[config.mk]
export PLATFORM = ihp-sg13g2
export DESIGN_NAME = mem_access_ctrl
export DESIGN_NICKNAME = d
export VERILOG_FILES = /design/src/rtl/mem_access_ctrl.sv
export SDC_FILE = /design/constraint.sdc
export NUM_CORES = 1
export LEC_CHECK = 0
export BUFFER_PORTS_ARGS = -buffer_cell sg13g2_buf_2
export CORE_MARGIN = 25
export CORE_UTILIZATION = 48
export CTS_BUF_LIST = sg13g2_buf_16
export DETAILED_ROUTE_END_ITERATION = 12
export GPL_ROUTABILITY_DRIVEN = 0
export PLACE_DENSITY = 0.81
export SYNTH_ARGS = -nofsm -noshare
export SYNTH_HDL_FRONTEND = slang
export SYNTH_SLANG_ARGS = --single-unit
[constraint.sdc]
create_clock -name clk -period 1.45 [get_ports clk]
set_clock_uncertainty 0.2 [all_clocks]
set_input_delay 0.2175 -clock clk [delete_from_list [all_inputs] [get_ports clk]]
set_output_delay 0.2175 -clock clk [all_outputs]
set_load 0.02 [all_outputs]
[src/rtl/mem_access_ctrl.sv]
// rtl/mem_access_ctrl.sv - MEM-stage load/store sequencer for a variable-latency data memory
module mem_access_ctrl #(
    parameter int TIMEOUT = 15,
    parameter int CNT_W   = 4
) (
    input  logic        clk,
    input  logic        rst,
    input  logic        valid_in,
    input  logic        mem_read_in,
    input  logic        mem_write_in,
    input  logic [15:0] addr_in,
    input  logic [15:0] wdata_in,
    output logic        mem_req,
    output logic        mem_wr,
    output logic [15:0] mem_addr,
    output logic [15:0] mem_wdata,
    input  logic        mem_done,
    input  logic [15:0] mem_rdata,
    output logic        stall,
    output logic        wb_valid,
    output logic [15:0] rdata_out,
    output logic        err
);

    typedef enum logic [1:0] {
        S_IDLE,
        S_ACCESS,
        S_COMPLETE,
        S_ERR
    } state_t;

    localparam logic [CNT_W-1:0] CNT_LAST = CNT_W'(TIMEOUT - 1);

    state_t           state;
    state_t           state_nxt;
    logic [CNT_W-1:0] cnt;
    logic             access;
    logic             illegal;
    logic             start;
    logic             cnt_inc;
    logic             rd_capture;

    assign access  = valid_in & (mem_read_in | mem_write_in);
    assign illegal = addr_in[0] | (mem_read_in & mem_write_in);

    // Request and fault flags decode straight from state so reset clears them at once.
    assign mem_req = (state == S_ACCESS);
    assign err     = (state == S_ERR);

    always_comb begin
        state_nxt  = state;
        stall      = 1'b0;
        wb_valid   = 1'b0;
        start      = 1'b0;
        cnt_inc    = 1'b0;
        rd_capture = 1'b0;
        case (state)
            S_IDLE: begin
                if (access) begin
                    stall = 1'b1;
                    if (illegal) begin
                        state_nxt = S_ERR;
                    end else begin
                        start     = 1'b1;
                        state_nxt = S_ACCESS;
                    end
                end else begin
                    wb_valid = valid_in;
                end
            end
            S_ACCESS: begin
                stall = 1'b1;
                if (mem_done) begin
                    rd_capture = ~mem_wr;
                    state_nxt  = S_COMPLETE;
                end else if (cnt == CNT_LAST) begin
                    state_nxt = S_ERR;
                end else begin
                    cnt_inc = 1'b1;
                end
            end
            S_COMPLETE: begin
                wb_valid  = 1'b1;
                state_nxt = S_IDLE;
            end
            S_ERR: begin
                stall = 1'b1;
            end
            default: begin
                state_nxt = S_IDLE;
            end
        endcase
    end

    always_ff @(posedge clk or negedge rst) begin
        if (!rst) begin
            state     <= S_IDLE;
            cnt       <= '0;
            mem_wr    <= 1'b0;
            mem_addr  <= '0;
            mem_wdata <= '0;
            rdata_out <= '0;
        end else begin
            state <= state_nxt;
            if (start) begin
                mem_addr  <= addr_in;
                mem_wdata <= wdata_in;
                mem_wr    <= mem_write_in;
                cnt       <= '0;
            end else if (cnt_inc) begin
                cnt <= cnt + 1'b1;
            end
            if (rd_capture) begin
                rdata_out <= mem_rdata;
            end
        end
    end

endmodule

Yosys cells after proc, flatten, opt, wreduce, memory -nomap -nowiden
Index checks and enable logic that the tools add are counted.
{"block": "op_classes", "addsub": 1, "n_mul": 0, "div": 0, "order_cmp": 0, "eq_ne": 6, "shifts": 0, "mux": 19, "bitwise": 5, "n_reduce_logical": 5}
{"cell": "$mux W1", "count": 10}
{"cell": "$mux W2", "count": 4}
{"cell": "$mux W4", "count": 2}
{"cell": "$pmux W2 S3", "count": 1}
{"cell": "$add A4 B1 Y4 const B", "count": 1}
{"cell": "$eq A2 B2 Y1 const B", "count": 2}
{"cell": "$eq A4 B4 Y1 const B", "count": 1}
{"cell": "$pmux W1 S2", "count": 2}
{"cell": "$ne A3 B1 Y1 const B", "count": 1}
{"cell": "$reduce_and A3 Y1", "count": 1}
{"cell": "$reduce_bool A3 Y1", "count": 1}
{"cell": "$and A1 B1 Y1", "count": 2}
{"cell": "$eq A2 B1 Y1 const B", "count": 1}
{"cell": "$logic_not A2 Y1", "count": 1}
{"cell": "$ne A2 B2 Y1 const B", "count": 1}
{"cell": "$or A1 B1 Y1", "count": 2}
{"cell": "$reduce_bool A2 Y1", "count": 1}
{"cell": "$reduce_or A2 Y1", "count": 1}
{"cell": "$not A1 Y1", "count": 1}
{"block": "word_totals", "register_bits": 55, "latch_bits": 0, "ramBits": 0, "mem_bits_ro": 0, "inputBits": 54, "output_inout_bits": 53, "wordCells": 42, "mem_count": 0}

Depth between registers and ports, before layout
Gate-level depths: netlist (run 1).
{"block": "logic_depth", "ltp_word": 6, "ltp_mapped": 5}

Worst setup path before layout (run 1)
Ideal clock, no wire load.
{"block": "synth_timing", "kind": "reg2reg", "from": "reg state[1]", "to": "reg rdata_out[10]", "setup_ns": 0.122, "arrival_ns": 0.864, "slack_ns": 0.264, "stages_incl_launch_ff": 5, "n_path_buf": 1, "period_less_slack_ns": 1.186, "cell_sequence": "dfrbpq_1 -> nand2b_2 -> nor3_2 -> buf_8 -> mux2_1"}
{"block": "synth_between", "elab_chain_len": 2}
{"item": "start, declared", "line": "34", "rtl": "state_t state;"}
{"item": "start signal, assigned", "line": "104", "rtl": "state <= state_nxt;"}
{"item": "$eq A2 B1 Y1", "line": "57", "rtl": "case (state)"}
{"item": "$mux W1", "line": "57"}
{"item": "end signal, assigned", "line": "114", "rtl": "rdata_out <= mem_rdata;"}
{"item": "end, declared", "line": "21", "rtl": "output logic [15:0] rdata_out,"}
Every way passes these cells.
A chain may end at the register's enable or synchronous reset.

Final worst setup path (run 1)
{"block": "layout_timing", "from": "reg state[1]", "to": "reg rdata_out[4]"}
The elaborated chain is that of the path after synthesis.

==> results.sh, run 1 <==
export IMPL_avgSynthCellArea_um2=27.08
export IMPL_hpwl_mm=7.730
export IMPL_synth_nets=203
export IMPL_ys_warnings_count=1
export IMPL_grt_pass1_wl_mm=12.95
export IMPL_drv_cap=0
export IMPL_crit_type="reg2reg"
export IMPL_die_h_um=141.7
export IMPL_via_per_inst=5.530
export IMPL_path_clk_slew_ns=0.02
export IMPL_min_path_type="in2reg"
export IMPL_drv_fanout=0
export IMPL_cts_tree="built"
export IMPL_finalHoldViolCount=0
export IMPL_die_w_um=141.7
export IMPL_globalRouteTotalUtil_pct=6.160
export IMPL_crit_required_ns=1.29
export IMPL_place_ws_ns=0.1028
export IMPL_final_common_cell="buf_2"
export IMPL_ctsResizeCount=0
export IMPL_drt_wl_total_mm=9.126
export IMPL_syn_inst=149
export IMPL_yosysSeqAreaShare_pct=66.77
export IMPL_ys_ff_latch=55
export IMPL_final_cell_mix="108 x buf_2, 55 x dfrbpq_1, 48 x mux2_1, 19 x buf_1, 9 x buf_16"
export IMPL_cts_buffer_depth=2
export IMPL_cts_buffers_inserted=9
export IMPL_port_buffers=106
export IMPL_start_util_pct=50.89
export IMPL_finalSetupTns_ns=0
export IMPL_tightest_slew_ns=0.4225
export IMPL_synthToLayoutAreaGrowth_pct=37.01
export IMPL_wl_metal2_mm=5.090
export IMPL_antennaDiodeCount=0
export IMPL_grt_pass1_vias=1723
export IMPL_slew_viol_final=0
export IMPL_max_freq_ghz=0.7743
export IMPL_h_tree_depth=3
export IMPL_insertion_delay_ns=0.16
export IMPL_grt_max_degree=9
export IMPL_fin_util_pct=69.73
export IMPL_tap_cells=0
export IMPL_layout_min_cycle_time_ns=1.292
export IMPL_timing_slew_headroom_pct=83.15
export IMPL_io_pins=107
export IMPL_postCtsSetupBuffers=0
export IMPL_crit_arrival_ns=1.13
export IMPL_power_density_nw_per_um2=652.9
export IMPL_syn_cell_area_um2=4035
export IMPL_ctsHoldBuffers=0
export IMPL_crit_path_start_kind="flop"
export IMPL_detail_route_antenna_nets=0
export IMPL_rows=23
export IMPL_drc_errors=0
export IMPL_leakagePower_uw=0.1945
export IMPL_setup_violations=0
export IMPL_dieArea_um2=20080
export IMPL_num_vias=1565
export IMPL_grt_overflow=0
export IMPL_coreArea_um2=7929
export IMPL_rsz0062_at_grt="no"
export IMPL_wire_per_inst_um=32.25
export IMPL_ir_drop_mv=6.379
export IMPL_layout_setup_ws_ns=0.1585
export IMPL_wl_metal4_um=42
export IMPL_drive_above_1_share_pct=42.76
export IMPL_finalCritPeriodShare_pct=89.07
export IMPL_cts_sinks=55
export IMPL_whs_ns=0.04559
export IMPL_placed_area_um2=5115
export IMPL_design_area_um2=5528
export IMPL_final_net_count=338
export IMPL_firstDrtPassIters=4
export IMPL_n_fill_cell=358
export IMPL_outcome="finished, final reports clean"
export IMPL_drt_iter0_drc=84
export IMPL_synth_cell_types=25
export IMPL_cts_root_buffer="buf_16"
export IMPL_wl_metal3_mm=3.993
export IMPL_end_kind="flop"
export IMPL_path_max_fanout=6
export IMPL_antenna_found_initial=0
==> through the flow <==
| stage | cells | power, uW |
|---|---|---|
| finish | 283 | 3610 |
| global route | 283 | 3695 |
| CTS | 283 | 3628 |
| detailed placement | 273 | 2317 |
| floorplan | 149 | 2189 |
| global placement | 273 | 2312 |
==> cell families after synthesis <==
family	Yosys count	share of synthesized area [%]
AOI/OAI and AO/OA	12	2.876
xor gates and xnor gates	1	0.3597
buffers and inverters	8	2.293
DFF	55	66.77
muxes	48	21.58
and+or+nand+nor	25	6.115
==> synthesized netlist by cell type <==
| cell type | instances | area, um^2 |
|---|---|---|
| or4_1 | 1 | 14.52 |
| buf_4 | 3 | 43.55 |
| a21oi_1 | 6 | 54.43 |
| buf_8 | 1 | 23.59 |
| o21ai_1 | 3 | 27.22 |
| nor3_2 | 1 | 16.33 |
| nand2b_2 | 1 | 14.52 |
| nand2_1 | 2 | 14.52 |
| nor4_1 | 3 | 32.66 |
| nor2b_1 | 1 | 9.072 |
| and2_1 | 2 | 18.14 |
| nor3_1 | 1 | 9.072 |
| mux2_1 | 48 | 870.9 |
| inv_1 | 3 | 16.33 |
| nor2_1 | 5 | 36.29 |
| a21o_1 | 1 | 12.70 |
| dfrbpq_1 | 55 | 2694 |
| or2_1 | 2 | 18.14 |
| and4_1 | 1 | 14.52 |
| xnor2_1 | 1 | 14.52 |
| a22oi_1 | 2 | 21.70 |
| buf_2 | 1 | 9.072 |
| nand3b_1 | 1 | 12.70 |
| nand3_1 | 2 | 18.14 |
| nand2b_1 | 2 | 18.14 |
==> power breakdown <==
group | internal (uW) | total, uW | switching (uW)
Combinational | 91.3 | 180 | 89.0
Sequential | 2100 | 2120 | 16.2
Clock | 904 | 1310 | 406
Total | 3100 | 3610 | 511
==> metal layers <==
metal   GRT usage (%)  part of all wire (%)  vias to the layer above
Metal2          15.78                    56                      702
Metal3          9.587                    44                       11
Metal4              0                  0.46                        0
Metal1              -                     -                      852
Metal5              0                     0                        -
==> final cells by class <==
cell class                      instances  area (um^2)  share of cell area [%]
Clock buffer                            9        408.2                   7.384
Clock inverter                          1        5.443                 0.09846
Inverter                                3        16.33                  0.2954
Multi-Input combinational cell         86         1248                   22.58
Sequential cell                        55         2694                   48.74
Timing Repair Buffer                  129         1156                   20.91
==> worst paths after layout <==
path | from | endpoint | slack, ns | cells after the start
setup / recovery | state[1]$_DFFE_PN0P_ | rdata_out[4]$_DFFE_PN0P_ | 0.16 | 4
hold / removal | mem_rdata[8] | rdata_out[8]$_DFFE_PN0P_ | 0.05 | 2
setup reg to reg | state[1]$_DFFE_PN0P_ | rdata_out[4]$_DFFE_PN0P_ | 0.16 | 4
hold reg to reg | mem_addr[0]$_DFFE_PN0P_ | mem_addr[0]$_DFFE_PN0P_ | 0.07 | 1
max in group asynchronous | rst | mem_addr[10]$_DFFE_PN0P_ | 0.56 | 3
min in group asynchronous | rst | mem_wdata[7]$_DFFE_PN0P_ | 0.20 | 2
==> registers in the layout (all words and copies together) (netlist names) <==
name	count
mem_addr	16
rdata_out	16
state	2
mem_wdata	16
cnt	4
mem_wr	1
==> critical path, cell delays in order, from the launching register on <==
cell and delay [ns]:
dfrbpq_1 0.19, nand2b_2 0.16, nor3_2 0.25, buf_1 0.18, mux2_1 0.19
Note: power is estimated with default switching activity, not from simulation.
==> inputs of run 2 (changes only) <==
CELL_PAD_IN_SITES_DETAIL_PLACEMENT = 0   (was unset)
CELL_PAD_IN_SITES_GLOBAL_PLACEMENT = 2   (was unset)
CORE_UTILIZATION = 33   (was 48)
PLACE_DENSITY = unset   (was 0.81)
PLACE_DENSITY_LB_ADDON = 0.1   (was unset)
==> results.sh, run 2 (synthesis results as in run 1) <==
export IMPL_postCtsSetupBuffers=0
export IMPL_cts_root_buffer="buf_16"
export IMPL_grt_pass1_wl_mm=13.04
export IMPL_die_w_um=160.6
export IMPL_path_max_fanout=8
export IMPL_tap_cells=0
export IMPL_h_tree_depth=3
export IMPL_antenna_found_initial=0
export IMPL_rsz0062_at_grt="no"
export IMPL_dieArea_um2=25790
export IMPL_crit_arrival_ns=1.13
export IMPL_tightest_slew_ns=0.2219
export IMPL_fin_cells=280
export IMPL_multi_input_area_um2=1248
export IMPL_outcome="finished, final reports clean"
export IMPL_grt_overflow=0
export IMPL_leakagePower_uw=0.4241
export IMPL_min_path_type="in2reg"
export IMPL_register_area_um2=2694
export IMPL_num_vias=1539
export IMPL_cts_tree="built"
export IMPL_antennaDiodeCount=0
export IMPL_grt_pass1_vias=1784
export IMPL_max_freq_ghz=0.7767
export IMPL_drv_cap=0
export IMPL_layout_setup_ws_ns=0.1625
export IMPL_drt_iter0_drc=52
export IMPL_start_util_pct=34.68
export IMPL_setup_violations=0
export IMPL_place_ws_ns=0.1080
export IMPL_end_kind="flop"
export IMPL_detail_route_antenna_nets=0
export IMPL_rows=28
export IMPL_cts_sinks=55
export IMPL_crit_path_start_kind="flop"
export IMPL_insertion_delay_ns=0.16
export IMPL_dp_cells=270
export IMPL_n_fill_cell=665
export IMPL_ctsHoldBuffers=0
export IMPL_timing_slew_headroom_pct=91.15
export IMPL_top_regs="mem_addr (16), mem_wdata (16), rdata_out (16)"
export IMPL_wire_per_inst_um=32.36
export IMPL_layout_min_cycle_time_ns=1.288
export IMPL_drt_wl_total_mm=9.061
export IMPL_cts_buffer_depth=2
export IMPL_ir_drop_mv=4.762
export IMPL_io_pins=107
export IMPL_final_net_count=335
export IMPL_cts_buffers_inserted=9
export IMPL_final_cell_mix="111 x buf_2, 55 x dfrbpq_1, 48 x mux2_1, 13 x buf_1, 9 x buf_16"
export IMPL_crit_required_ns=1.29
export IMPL_die_h_um=160.6
export IMPL_path_clk_slew_ns=0.02
export IMPL_fin_util_pct=47.30
export IMPL_globalRouteTotalUtil_pct=4.746
export IMPL_hpwl_mm=7.516
export IMPL_synthToLayoutAreaGrowth_pct=36.38
export IMPL_coreArea_um2=11630
export IMPL_power_density_nw_per_um2=656.9
export IMPL_port_buffers=106
export IMPL_final_common_cell="buf_2"
export IMPL_grt_max_degree=9
export IMPL_drive_above_1_share_pct=44.29
export IMPL_finalSetupTns_ns=0
export IMPL_slew_viol_final=0
export IMPL_drv_fanout=0
export IMPL_finalHoldViolCount=0
export IMPL_drc_errors=0
export IMPL_ctsResizeCount=0
export IMPL_via_per_inst=5.496
export IMPL_finalCritPeriodShare_pct=88.80
export IMPL_firstDrtPassIters=3
export IMPL_crit_type="reg2reg"
## run 2: cell types whose count changed in the layout (fill, tap and decap cells not counted)
cell   delta
buf_1     -6
buf_2     +3
buf_4     +1
buf_8     -1
## run 2: layout make-up
class | instances | share of cell area, %
Clock buffer | 9 | 7.418
Clock inverter | 1 | 0.09891
Inverter | 3 | 0.2967
Multi-Input combinational cell | 86 | 22.68
Sequential cell | 55 | 48.96
Timing Repair Buffer | 126 | 20.54
## run 2: path summary, 6_finish.rpt
path,start,end,depth (start not counted),slack [ns]
min in group asynchronous,rst,mem_addr[7]$_DFFE_PN0P_,1,0.11
max in group asynchronous,rst,mem_wdata[11]$_DFFE_PN0P_,3,0.61
hold / removal,mem_rdata[8],rdata_out[8]$_DFFE_PN0P_,2,0.04
setup / recovery,state[1]$_DFFE_PN0P_,mem_wdata[12]$_DFFE_PN0P_,5,0.16
hold reg to reg,mem_addr[0]$_DFFE_PN0P_,mem_addr[0]$_DFFE_PN0P_,1,0.07
setup reg to reg,state[1]$_DFFE_PN0P_,mem_wdata[12]$_DFFE_PN0P_,5,0.16
## run 2: metal layers
metal	GRT usage (%)	vias to the layer above	wire length, um
Metal5	0	-	0
Metal4	0	0	8
Metal3	8.444	4	4424
Metal2	10.76	693	4627
Metal1	-	842	-
## run 2: metrics by stage
step / power (uW) / area, um^2 / hold slack (ns)
6_report: 3615 / 5503 / 0.04460
3_3_place_gp: 2314 / 5089 / 0.06434
4_1_cts: 3640 / 5503 / 0.02981
3_5_place_dp: 2313 / 5089 / 0.06655
2_1_floorplan: 2189 / 4035 / 0.07670
5_1_grt: 3707 / 5503 / 0.02932
## run 2: where the power goes
group / internal (uW) / switching (uW)
Clock: 904 / 417
Sequential: 2100 / 14.8
Combinational: 89.5 / 85.8
Total: 3100 / 518
## run 2: critical path, cell delays in order, from the launching register on
cell and delay, ns:
dfrbpq_1 0.19, nand2b_1 0.14, or4_1 0.21, buf_1 0.14
buf_4 0.14, mux2_1 0.14
